$ cat config.mk
export PLATFORM = ihp-sg13g2
export DESIGN_NAME = b11_arbiter
export DESIGN_NICKNAME = d
export VERILOG_FILES = /design/src/rtl/b11_arbiter.sv
export SDC_FILE = /design/constraint.sdc
export NUM_CORES = 1
export LEC_CHECK = 0
export BUFFER_PORTS_ARGS = -buffer_cell sg13g2_buf_2
export CAP_MARGIN = 40
export CORE_UTILIZATION = 53
export DETAILED_ROUTE_END_ITERATION = 16
export GPL_ROUTABILITY_DRIVEN = 0
export HOLD_SLACK_MARGIN = 0.15
export PLACE_DENSITY = 0.92
export SLEW_MARGIN = 20
export SYNTH_ARGS = -nofsm -noshare
export SYNTH_HDL_FRONTEND = slang
export SYNTH_SLANG_ARGS = --single-unit
$ cat constraint.sdc
create_clock -name clock -period 3.07 [get_ports clock]
set_input_delay 0.614 -clock clock [delete_from_list [all_inputs] [get_ports clock]]
set_output_delay 0.614 -clock clock [all_outputs]
set_load 0.02 [all_outputs]
$ cat src/rtl/b11_arbiter.sv
// Three-requester round-robin front end for a shared scrambler datapath: grant, strobe, wait, respond.
// Optional build macro B11_ARB_TIMEOUT_EN adds a WAIT-state abort after TIMEOUT cycles without dp_done.
module b11_arbiter #(
  parameter int TIMEOUT = 63
) (
  input  logic        clock,
  input  logic        reset,
  input  logic [2:0]  req_valid,
  input  logic [17:0] req_data,
  output logic [2:0]  req_ready,
  output logic [5:0]  dp_x_in,
  output logic        dp_stbi,
  input  logic        dp_done,
  input  logic [5:0]  dp_x_out,
  output logic        rsp_valid,
  input  logic        rsp_ready,
  output logic [1:0]  rsp_id,
  output logic [5:0]  rsp_data,
  output logic        rsp_err,
  output logic        busy,
  output logic [7:0]  done_count
);

  typedef enum logic [1:0] {S_IDLE, S_LAUNCH, S_WAIT, S_RESP} state_t;

  state_t      r_state, w_state_nxt;
  logic [1:0]  r_last;
  logic [5:0]  r_dp_x_in;
  logic [1:0]  r_rsp_id;
  logic [5:0]  r_rsp_data;
  logic [7:0]  r_done_count;
  logic        w_found;
  logic [1:0]  w_win;
  logic [5:0]  w_opnd;
  logic        w_accept;
  logic        w_timeout;

  if (TIMEOUT < 1 || TIMEOUT > 63) begin : g_bad_timeout
    $error("TIMEOUT must fit the 6-bit counter (1..63)");
  end

  // Search order starts just after the previous winner.
  function automatic logic [2:0] rr_pick(input logic [1:0] last, input logic [2:0] v);
    logic [1:0] o0, o1, o2;
    case (last)
      2'd0:    begin o0 = 2'd1; o1 = 2'd2; o2 = 2'd0; end
      2'd1:    begin o0 = 2'd2; o1 = 2'd0; o2 = 2'd1; end
      default: begin o0 = 2'd0; o1 = 2'd1; o2 = 2'd2; end
    endcase
    if (v[o0])      return {1'b1, o0};
    else if (v[o1]) return {1'b1, o1};
    else if (v[o2]) return {1'b1, o2};
    return 3'b000;
  endfunction

  assign {w_found, w_win} = rr_pick(r_last, req_valid);
  assign w_accept = (r_state == S_IDLE) && w_found && reset;

  always_comb begin
    case (w_win)
      2'd1:    w_opnd = req_data[11:6];
      2'd2:    w_opnd = req_data[17:12];
      default: w_opnd = req_data[5:0];
    endcase
  end

`ifdef B11_ARB_TIMEOUT_EN
  logic [5:0] r_cnt;
  logic [5:0] w_cnt_inc;
  logic       r_rsp_err;

  assign w_cnt_inc = r_cnt + 6'd1;
  // A dp_done in the expiring cycle takes precedence over the abort.
  assign w_timeout = (r_state == S_WAIT) && !dp_done && (w_cnt_inc == 6'(TIMEOUT));

  always_ff @(posedge clock) begin
    if (!reset) begin
      r_cnt     <= 6'd0;
      r_rsp_err <= 1'b0;
    end else begin
      if (r_state == S_LAUNCH)
        r_cnt <= 6'd0;
      else if (r_state == S_WAIT && !dp_done)
        r_cnt <= w_cnt_inc;
      if (r_state == S_WAIT && dp_done)
        r_rsp_err <= 1'b0;
      else if (w_timeout)
        r_rsp_err <= 1'b1;
    end
  end

  assign rsp_err = r_rsp_err;
`else
  assign w_timeout = 1'b0;
  assign rsp_err   = 1'b0;
`endif

  always_ff @(posedge clock) begin
    if (!reset) r_state <= S_IDLE;
    else        r_state <= w_state_nxt;
  end

  always_comb begin
    w_state_nxt = r_state;
    case (r_state)
      S_IDLE:   if (w_accept) w_state_nxt = S_LAUNCH;
      S_LAUNCH: w_state_nxt = S_WAIT;
      S_WAIT:   if (dp_done || w_timeout) w_state_nxt = S_RESP;
      S_RESP:   if (rsp_ready) w_state_nxt = S_IDLE;
      default:  w_state_nxt = S_IDLE;
    endcase
  end

  always_comb begin
    req_ready = 3'b000;
    dp_stbi   = 1'b1;
    busy      = 1'b1;
    rsp_valid = 1'b0;
    case (r_state)
      S_IDLE: begin
        busy = 1'b0;
        if (reset && w_found) req_ready = 3'b001 << w_win;
      end
      S_LAUNCH: dp_stbi   = 1'b0;
      S_RESP:   rsp_valid = 1'b1;
      default: ;
    endcase
  end

  always_ff @(posedge clock) begin
    if (!reset) begin
      r_last       <= 2'd2;
      r_dp_x_in    <= 6'd0;
      r_rsp_id     <= 2'd0;
      r_rsp_data   <= 6'd0;
      r_done_count <= 8'd0;
    end else begin
      if (w_accept) begin
        r_dp_x_in <= w_opnd;
        r_rsp_id  <= w_win;
        r_last    <= w_win;
      end
      if (r_state == S_WAIT && dp_done)
        r_rsp_data <= dp_x_out;
      else if (w_timeout)
        r_rsp_data <= 6'd0;
      if (r_state == S_RESP && rsp_ready)
        r_done_count <= r_done_count + 8'd1;
    end
  end

  assign dp_x_in    = r_dp_x_in;
  assign rsp_id     = r_rsp_id;
  assign rsp_data   = r_rsp_data;
  assign done_count = r_done_count;

endmodule

== Yosys cells after proc, flatten, opt, wreduce, memory -nomap -nowiden ==
Index checks and enable logic that the tools add are counted.
Cells by class
  add/subtract/negate cells: 1
  divide/modulo/power cells: 0
  bitwise logic cells: 0
  shifts and indexed selects: 1
  order comparisons: 3
  multipliers: 0
  muxes and demuxes: 27
  equality and inequality tests: 9
  reductions and logical operators: 8
Operator list (count)
  $mux W3: 6
  $pmux W2 S2: 3
  $pmux W6 S2: 1
  $lt A2 B3 Y1 const B: 3
  $mux W1: 9
  $add A8 B1 Y8 const B: 1
  $pmux W2 S4: 1
  $bmux W1 S2: 3
  $eq A2 B1 Y1 const B: 3
  $eq A2 B2 Y1 const B: 3
  $mux W2: 3
  $mux W6: 1
  $ne A2 B2 Y1 const B: 3
  $logic_and A1 B1 Y1: 5
  $logic_not A2 Y1: 2
  $reduce_and A3 Y1: 1
  $shl A1 B2 Y3 const A: 1
Word-level totals
  memory bits (writable): 0
  logic and storage cells: 55
  input port bits: 31
  memories kept: 0
  output and inout bits: 29
  latch bits: 0
  register bits: 26
  bits in read-only memories: 0

== Logic depth before layout (Yosys ltp) ==
Gate-level depths: netlist (run 1).
  depth after elaboration: 12
  depth in mapped cells: 7

== Least setup slack after synthesis (run 1) ==
Ideal clock, no wire load.
  kind: input to output
  start point: input port req_valid[2]
  end point: output port req_ready[2]
  path buffers: 2
  stages on the path: 5
  slack: 1.344 ns
  arrival time: 1.112 ns
  required time: 2.456 ns
  path through: nor3_1 > nand3b_1 > buf_2 > buf_2 > nor2_1
Between the ends
  longest elaborated chain between the ends: 9
  elaborated cells between the ends (all ways): 16
  classes of those cells: 1 x shift; 14 x mux; 1 x reduce/logical
RTL lines
  start, declared: line 8  | input logic [2:0] req_valid,
  $bmux W1 S2: line 52  | else if (v[o2]) return {1'b1, o2};
  $mux W1 (implied by the code): line 52
  $mux W1: line 52
  $mux W1: line 51  | else if (v[o1]) return {1'b1, o1};
  $mux W1: line 50  | if (v[o0]) return {1'b1, o0};
  $mux W3 (*): line 53  | return 3'b000;
  $shl A1 B2 Y3 or $logic_and A1 B1 Y1 (tied branches): line 122  | if (reset && w_found) req_ready = 3'b001 << w_win;
  $mux W3 (*): line 122
  $mux W3 (*): line 119  | case (r_state)
  end, declared: line 10  | output logic [2:0] req_ready,
Every way passes the cells marked *; elsewhere a longest branch is shown, timed or not. The select of a mux whose other input is x is not followed.

== Worst setup path in the final report (run 1) ==
  start point: input port reset
  end point: output port req_ready[1]
Between the ends
  longest elaborated chain between the ends: 3
RTL lines
  start, declared: line 7  | input logic reset,
  $logic_and A1 B1 Y1: line 122
  $mux W3: line 122
  $mux W3: line 119
No other way between the ends.

==> reports/metrics.cfg, run 1 <==
[outcome]
status = completed

[synth]
synth_top_area_frac = 0.511
muxShareOfSynthArea = 0.0455
ys_ff_latch = 25
synthSimpleGateAreaFrac = 0.178
synth_comb_area_leader = simple AND/OR/NAND/NOR gates
synth_cell_type_count = 25
synth_area_um2 = 2400
synthXorXnorAreaFrac = 0.0485
synth_area_leaders = dfrbpq_1, a22oi_1, nor2_1
synth_top_cell_by_area = dfrbpq_1
seq_area_frac_synth = 0.511
yosys_warnings = 1
synth_compound_area_frac = 0.142
syn_area_per_cell_um2 = 15.9
syn_inst = 151

[clock_tree]
hold_buffers = 0
postCtsSetupBuffers = 0
cts_buffers = 5
cts.sink_count = 25
clkTransAtPathRegs_ns = 0.08
insertion_delay_ns = 0.20
cts-root-buf = buf_2
cts_tree = built
htreeDepth = 2
cts_buffer_depth = 2
cts_resized = 0

[critical_path]
r2r_slack_ns = 1.89
worstRegToRegCells = 6
r2r-end = dp_x_in[4]
critPathArrivalTime_ns = 1.33
required_ns = 2.46
r2r-start = r_state[1]
critPathLaunchType = input pin
criticalPathCategory = input pin to output port
worstSetupEndpointType = output port
cp_max_fo = 7

[min_path]
hold_path_startpoint = r_last[0]
hold_class = flop to flop
min_to = r_last[0]
hold-path-cell-count = 2

[pwr]
total_power_uw = 682
pwr_density_cell_nw_per_um2 = 219
vdd_drop_max_mv = 1.14
p_leak_uw = 0.0874

[placement]
pre_cts_ws_ns = 1.14
dpl-instance-area_um2 = 3060
dp.cells = 229
io_buffers = 58
post-dp-hpwl_mm = 4.24

[layout]
drive_above_1_share = 0.274
n_antenna_cell = 0
fin_nets = 267
final_common_cell = buf_2
final_cell_mix = buf_2, dfrbpq_1, tiehi, inv_1, nor2_1
fin_cells = 237
stdcell_area_um2 = 3120
area_growth_pct = 30.3

[grt]
grt-ovfl-total = 0
grt_pass1_wl_mm = 7.99
grt_pass1_vias = 1214
grt_usage = 0.0705
grt_max_degree = 9
antenna_found_initial = 0

[timing]
drv_fanout = 0
setup-tns-final_ns = 0
rsz0062_at_grt = false
fin_skew_ns = 0.0121
tightest_slew_ns = 0.411
hold_viol = 0
slew_headroom = 0.836
min_period_ns = 1.94
setup_viol = 0
report.final.slew_viol_count = 0
setup_slack_ns = 1.13
fmax_mhz = 514
fin_crit_sh = 0.633

[drt]
vias_per_cell = 5.24
drc = 0
antenna_left = 0
via_count = 1243
wire_per_inst_um = 21.6
drt_wl_total_mm = 5.12
drt_pass1_iterations = 4
drt_iter0_markers = 101

[die]
die_h_um = 102
dieWidth_um = 102
initial_core_util = 0.559
well_tap_count = 0
rows = 17
design.die.area_um2 = 10400
core_area_um2 = 4290
ioPinCount = 60

[run]
max_cap_viol_count = 0

## per-layer routing
metal   routed length [µm]  GRT usage  part of all wire
Metal2                2610      0.189              0.51
Metal3                2350      0.104              0.46
Metal4                 161          0             0.031
Metal5                   0          0                 0
## layout make-up
type                    instances  area, µm²
tie cells                      26        189
fillers                       219       1170
clock buffers                   5       45.4
clock inverters                 3       16.3
flip-flops and latches         25       1220
inverters                      18       98.0
repair buffers                 62        555
multi-input cells              98        992
## flip-flops by register name, summed over array words and instances (netlist names)
signal / cells
done_count: 8
dp_x_in: 6
rsp_data: 6
r_last: 2
r_state: 2
rsp_id: 1
## Yosys cell counts
cell and instances:
nor2_1 18, a21oi_1 11, or2_1 1, nand2b_1 2, nor3_1 3, xnor2_1 4
inv_1 18, o21ai_1 11, and3_1 2, nor2b_1 1, nand4_1 1, mux2_1 6
tiehi 1, nand3_1 3, buf_2 4, dfrbpq_1 25, buf_1 4, nor2_2 1
nand2_1 6, a22oi_1 13, nor3_2 1, and2_1 8, tielo 1, nand3b_1 2
xor2_1 4
## worst max-delay path by stage
stage          slack (ns)          from  cells after the start      endpoint
2_1_floorplan        1.34  req_valid[2]                      5  req_ready[2]
3_5_place_dp         1.14         reset                      5  req_ready[1]
5_1_grt              1.06         reset                      5  req_ready[1]
3_3_place_gp         1.18         reset                      5  req_ready[1]
4_1_cts              1.14         reset                      5  req_ready[1]
6_report             1.13         reset                      5  req_ready[1]
## stage by stage
| stage | util | hold WS (ns) |
|---|---|---|
| detailed placement | 0.714 | 0.328 |
| global placement | 0.714 | 0.317 |
| global route | 0.728 | 0.373 |
| floorplan | - | 0.291 |
| finish | 0.728 | 0.346 |
| CTS | 0.728 | 0.351 |
## kinds of logic after synthesis
kind of cell / Yosys count
simple gates: 49
mux: 6
other cells: 2
flops: 25
xor+xnor: 8
compound gates: 35
buf+inv: 26
## power by group
group	total (µW)	switching, µW	internal [µW]
registers	473	11.6	461
logic	106	60.6	44.9
clock network	103	67.7	35.7
## critical path: stages
cell and delay (ns):
buf_2 0.08, inv_1 0.11, nor2_1 0.14, and3_1 0.24, buf_2 0.15
Power figures use the tool's default switching activity.
==> run 2: changes to the inputs <==
- CORE_ASPECT_RATIO: not set -> 0.75
- CORE_UTILIZATION: 53 -> 44
- PLACE_DENSITY: 0.92 -> 0.82
- clock period: 3.07 -> 1.7 ns (I/O delays scaled with it)
==> run 2 against run 1 <==
Against the previous run:
- clock-buffer cell count stayed put
- sequential share of layout area shrank 0.54 points
- first-iteration DRC count is 46% lower
- combinational power increased by 80%
- non-clock buffer count grew 2
- wire length down 1.3%
- highest routed layer unchanged
==> reports/metrics.cfg, run 2 (synthesis gave the netlist of run 1 again) <==
[min_path]
hold-path-cell-count = 2  ; unchanged
hold_path_startpoint = reset
min_to = r_last[1]
hold_class = input pin to flop

[critical_path]
worstSetupEndpointType = output port
critPathLaunchType = flop
cp_max_fo = 8  ; +1
r2r_slack_ns = 0.55  ; -1.34 ns
criticalPathCategory = flop to output port
critPathArrivalTime_ns = 1.12  ; -0.21 ns
r2r-end = dp_x_in[0]
worstRegToRegCells = 6  ; unchanged
required_ns = 1.36  ; -1.10 ns
r2r-start = r_state[0]

[drt]
drt_wl_total_mm = 5.05  ; -1.3%
vias_per_cell = 4.96  ; -5.5%
antenna_left = 0  ; unchanged
drt_pass1_iterations = 4  ; unchanged
wire_per_inst_um = 21.1  ; -2.1%
drc = 0  ; unchanged
drt_iter0_markers = 55  ; -46%
via_count = 1185  ; -4.7%

[clock_tree]
cts-root-buf = buf_4
cts_buffer_depth = 2  ; unchanged
cts.sink_count = 25  ; unchanged
cts_buffers = 5  ; unchanged
cts_resized = 0  ; unchanged
cts_tree = built
hold_buffers = 0  ; unchanged
clkTransAtPathRegs_ns = 0.05  ; -0.03 ns
htreeDepth = 2  ; unchanged
postCtsSetupBuffers = 0  ; unchanged
insertion_delay_ns = 0.20  ; about the same

[die]
design.die.area_um2 = 11900  ; +14%
core_area_um2 = 5110  ; +19%
well_tap_count = 0  ; unchanged
dieWidth_um = 120  ; +18%
rows = 16  ; -1
initial_core_util = 0.469  ; -0.0899
die_h_um = 98.9  ; -3.3%
ioPinCount = 60  ; unchanged

[pwr]
vdd_drop_max_mv = 8.04  ; +600%
pwr-share-seq = 0.665  ; -0.029
pwr_density_cell_nw_per_um2 = 409  ; +87%
p_leak_uw = 0.138  ; +58%
power_frac_clock = 0.187  ; +0.035
p_sw_frac = 0.199  ; -0.00589
intPower_uw = 1040  ; +91%
pwr-share-comb = 0.148  ; -0.007
netSwitchingPower_uw = 258  ; +84%

[timing]
fin_crit_sh = 0.859
setup-tns-final_ns = 0  ; unchanged
report.final.slew_viol_count = 0  ; unchanged
min_period_ns = 1.46
fin_skew_ns = 0.00509  ; -0.00706 ns
hold_viol = 0  ; unchanged
fmax_mhz = 685
slew_headroom = 0.824  ; -0.0120
setup_viol = 0  ; unchanged
hold_ws_ns = 0.318  ; -0.0278 ns
setup_slack_ns = 0.240  ; -0.886 ns
drv_fanout = 0  ; unchanged
tightest_slew_ns = 0.441  ; +0.0301 ns
rsz0062_at_grt = false

[placement]
io_buffers = 58  ; unchanged
post-dp-hpwl_mm = 4.21  ; -0.70%
dp.cells = 231  ; +0.87%
pre_cts_ws_ns = 0.322  ; -0.819 ns

[grt]
grt_pass1_wl_mm = 8.01  ; +0.26%
grt_pass1_vias = 1276  ; +5.1%
grt_max_degree = 9  ; unchanged
grt-ovfl-total = 0  ; unchanged
grt_usage = 0.0628  ; -0.00771
antenna_found_initial = 0  ; unchanged

[layout]
final_cell_mix = buf_2, dfrbpq_1, tiehi, inv_1, nor2_1
finish.utilization = 0.619  ; -0.109
fin_cells = 239  ; +0.84%
fin_nets = 269  ; +0.75%
area_growth_pct = 32.1
n_antenna_cell = 0  ; unchanged
drive_above_1_share = 0.276  ; +0.00189
largest_reg_flops = 8  ; unchanged
final_common_cell = buf_2

[run]
max_cap_viol_count = 0  ; unchanged

[outcome]
status = completed

## run 2: cell types whose count changed in the layout (fill, tap and decap cells not counted), sizes merged
cell / previous run / this run
buf: 67 / 69
## run 2: final cells by class
cell class	instances	area, µm²
Clock buffer	5	72.6
Clock inverter	3	16.3
Tie cell	26	189
Fill cell	272	1950
Inverter	18	98.0
Timing Repair Buffer	64	572
Multi-Input combinational cell	98	992
Sequential cell	25	1220
## run 2: power by group through the flow
| stage | clock, µW | sequential [µW] | combinational [µW] |
|---|---|---|---|
| final | 242 | 861 | 191 |
| after global routing | 272 | 864 | 212 |
| after CTS | 251 | 861 | 191 |
| after detailed placement | 0 | 872 | 190 |
| after global placement | 0 | 870 | 187 |
| after floorplan | 0 | 882 | 101 |
## run 2: through the flow
step	cell area (µm²)	total power, µW
after detailed placement	3080	1060
after global placement	3080	1060
final	3160	1290
after floorplan	2570	983
after CTS	3160	1300
after global routing	3160	1350
## run 2: how the worst max path moves through the flow
stage                             from           end  slack, ns  cells after the start
after floorplan           req_valid[2]  req_ready[2]       0.52                      5
final                       r_state[0]  req_ready[1]       0.24                      5
after global placement           reset  req_ready[1]       0.36                      5
after CTS                   r_state[0]  req_ready[1]       0.24                      5
after detailed placement         reset  req_ready[1]       0.32                      5
after global routing        r_state[0]  req_ready[1]       0.13                      5
## run 2: metal layers
layer / global-route usage / wire [µm] / vias up
Metal5: 0 / 0 / -
Metal4: 0 / 129 / 0
Metal3: 0.0969 / 2120 / 29
Metal2: 0.163 / 2800 / 487
Metal1: - / - / 669
## run 2: critical path, cell delays in order (launching register included)
cell and delay [ns]:
dfrbpq_1 0.25, nor2_2 0.10, inv_1 0.07, nor2_1 0.11
and3_1 0.25, buf_2 0.14
==> run 3: changes to the inputs <==
- ABC_AREA: not set -> 1
- CAP_MARGIN: 40 -> 15
- CELL_PAD_IN_SITES_DETAIL_PLACEMENT: not set -> 1
- CELL_PAD_IN_SITES_GLOBAL_PLACEMENT: not set -> 1
- CORE_UTILIZATION: 44 -> 33
==> run 3 against run 2 <==
Against the previous run:
- clock-buffer cell count unchanged
- sequential power is 1% lower
- sequential cell count did not move
- setup slack got worse by 0.071 ns
- via count is 7.3% higher
- synthesized cell count is 17% higher
- die area rose by 25%
- cell area up 4.2%
- critical path type unchanged
==> reports/metrics.cfg, run 3 <==
[die]
ioPinCount = 60  ; unchanged
well_tap_count = 0  ; unchanged
die_h_um = 110  ; +11%
design.die.area_um2 = 14800  ; +25%
initial_core_util = 0.347  ; -0.122
dieWidth_um = 135  ; +12%
core_area_um2 = 7140  ; +40%
rows = 19  ; +3

[critical_path]
r2r-start = r_state[1]
critPathLaunchType = flop
worstSetupEndpointType = output port
required_ns = 1.36  ; about the same
critPathArrivalTime_ns = 1.19  ; +0.07 ns
criticalPathCategory = flop to output port
cp_max_fo = 6  ; -2
startpoint = r_state[1]
worstRegToRegCells = 8  ; +2

[synth]
yosys_warnings = 1  ; unchanged
seq_area_frac_synth = 0.495  ; -0.0162
synth_cell_type_count = 22  ; -12%
synth_top_area_frac = 0.495  ; -0.0162
synth_ff_type = dfrbpq_1
synthTopCellsByCount = inv_1, dfrbpq_1, nand2_1
ys_ff_latch = 25  ; unchanged
synth_top_cell_by_area = dfrbpq_1
synth_area_leaders = dfrbpq_1, a21oi_1, nand2_1
synth_area_um2 = 2470  ; +3.3%
syn_area_per_cell_um2 = 14.0  ; -12%
synth.most_common_cell = inv_1
syn_inst = 177  ; +17%

[grt]
grt-ovfl-total = 0  ; unchanged
grt_pass1_vias = 1425  ; +12%
grt_pass1_wl_mm = 8.76  ; +9.3%
grt_usage = 0.0522  ; -0.0106
antenna_found_initial = 0  ; unchanged
grt_max_degree = 9  ; unchanged

[pwr]
total_power_uw = 1290  ; -0.49%
pwr_density_cell_nw_per_um2 = 391  ; -4.5%
vdd_drop_max_mv = 3.61  ; -55%
p_leak_uw = 0.227  ; +64%

[drt]
antenna_left = 0  ; unchanged
drt_iter0_markers = 42  ; -24%
vias_per_cell = 4.68  ; -5.7%
wire_per_inst_um = 20.4  ; -3.5%
wl_metal3_mm = 2.49  ; +18%
drt_wl_total_mm = 5.55  ; +9.8%
drt_pass1_iterations = 4  ; unchanged
drc = 0  ; unchanged
via_count = 1272  ; +7.3%
wl_metal2_mm = 3.03  ; +8.1%
dr_wl_metal4_um = 22  ; -83%

[layout]
fin_cells = 272  ; +14%
fillCellCount = 546  ; +100%
final_cell_mix = buf_2, inv_1, nand2_1, dfrbpq_1, tiehi
largest_reg_flops = 8  ; unchanged
seq_area_um2 = 1220  ; unchanged
area_growth_pct = 33.3
multi_input_area_um2 = 1030  ; +3.3%
n_antenna_cell = 0  ; unchanged
drive_above_1_share = 0.279  ; +0.00326
final_common_cell = buf_2
fin_nets = 302  ; +12%

[clock_tree]
htreeDepth = 2  ; unchanged
cts_resized = 0  ; unchanged
clkTransAtPathRegs_ns = 0.05  ; about the same
cts_buffers = 5  ; unchanged
cts_tree = built
cts-root-buf = buf_4
hold_buffers = 0  ; unchanged
cts.sink_count = 25  ; unchanged
cts_buffer_depth = 2  ; unchanged
insertion_delay_ns = 0.19  ; about the same

[placement]
pre_cts_ws_ns = 0.205  ; -0.117 ns
dp.cells = 259  ; +12%
post-dp-hpwl_mm = 4.68  ; +11%
io_buffers = 58  ; unchanged

[timing]
drv_fanout = 0  ; unchanged
min_period_ns = 1.53  ; +0.0711 ns
hold_ws_ns = 0.313  ; -0.00481 ns
setup_viol = 0  ; unchanged
fin_skew_ns = 0.00491  ; -0.000178 ns
fmax_mhz = 653  ; -4.6%
slew_headroom = 0.897  ; +0.0732
hold_viol = 0  ; unchanged
setup-tns-final_ns = 0  ; unchanged
tightest_slew_ns = 0.258  ; -0.184 ns
report.final.slew_viol_count = 0  ; unchanged
rsz0062_at_grt = false
setup_slack_ns = 0.169  ; -0.0711 ns
fin_crit_sh = 0.901  ; +0.0418

[run]
max_cap_viol_count = 0  ; unchanged

[min_path]
hold-path-cell-count = 3  ; +1
hold_path_startpoint = dp_x_out[2]
hold_class = input pin to flop

[outcome]
status = completed

run 3: routing by layer:
metal | track usage | share of wire | vias to the layer above
Metal1 | - | - | 749
Metal2 | 0.122 | 0.55 | 521
Metal3 | 0.0901 | 0.45 | 2
Metal4 | 0 | 0.0040 | 0
Metal5 | 0 | 0 | -
run 3: per-stage QoR:
step                utilization  cell area [µm²]
floorplan                     -             2650
global placement          0.444             3170
detailed placement        0.444             3170
CTS                       0.457             3260
global route              0.462             3300
finish                    0.462             3300
run 3: area by class of cell:
cell class,count,area share
Inverter,28,0.0473
Timing Repair Buffer,70,0.186
Clock inverter,3,0.00495
Multi-Input combinational cell,115,0.311
Clock buffer,5,0.0220
Tie cell,26,0.0572
Sequential cell,25,0.371
run 3: worst paths after layout:
path	slack, ns	end
setup / recovery	0.17	req_ready[1]
hold / removal	0.31	rsp_data[2]
setup reg to reg	0.44	dp_x_in[0]
hold reg to reg	0.32	done_count[3]
run 3: report_power, final:
part / switching (µW) / internal [µW] / total (µW)
clock: 126 / 114 / 240
sequential: 16.2 / 836 / 852
combinational: 116 / 79.8 / 196
run 3: kinds of logic (layout without fill, tap and decap cells):
group	count (synthesis)	in the layout	share of synthesized area
AND/OR/NAND/NOR	86	86	0.308
buffers and inverters	35	106	0.0844
AO/OA/AOI/OAI	29	29	0.106
flip-flops	25	25	0.495
other	2	26	0.00587
run 3: worst max-delay path: stages, from the launching register on:
cell	delay [ns]
dfrbpq_1	0.23
nor2_1	0.10
inv_1	0.10
nor3_2	0.19
inv_1	0.14
nor2_1	0.11
buf_2	0.13
run 3: what timing repair did:
action                                  in CTS  in global routing
setup buffers                                0                  5
endpoints found under the hold margin        0                  0
endpoints found under the setup margin       0                  1
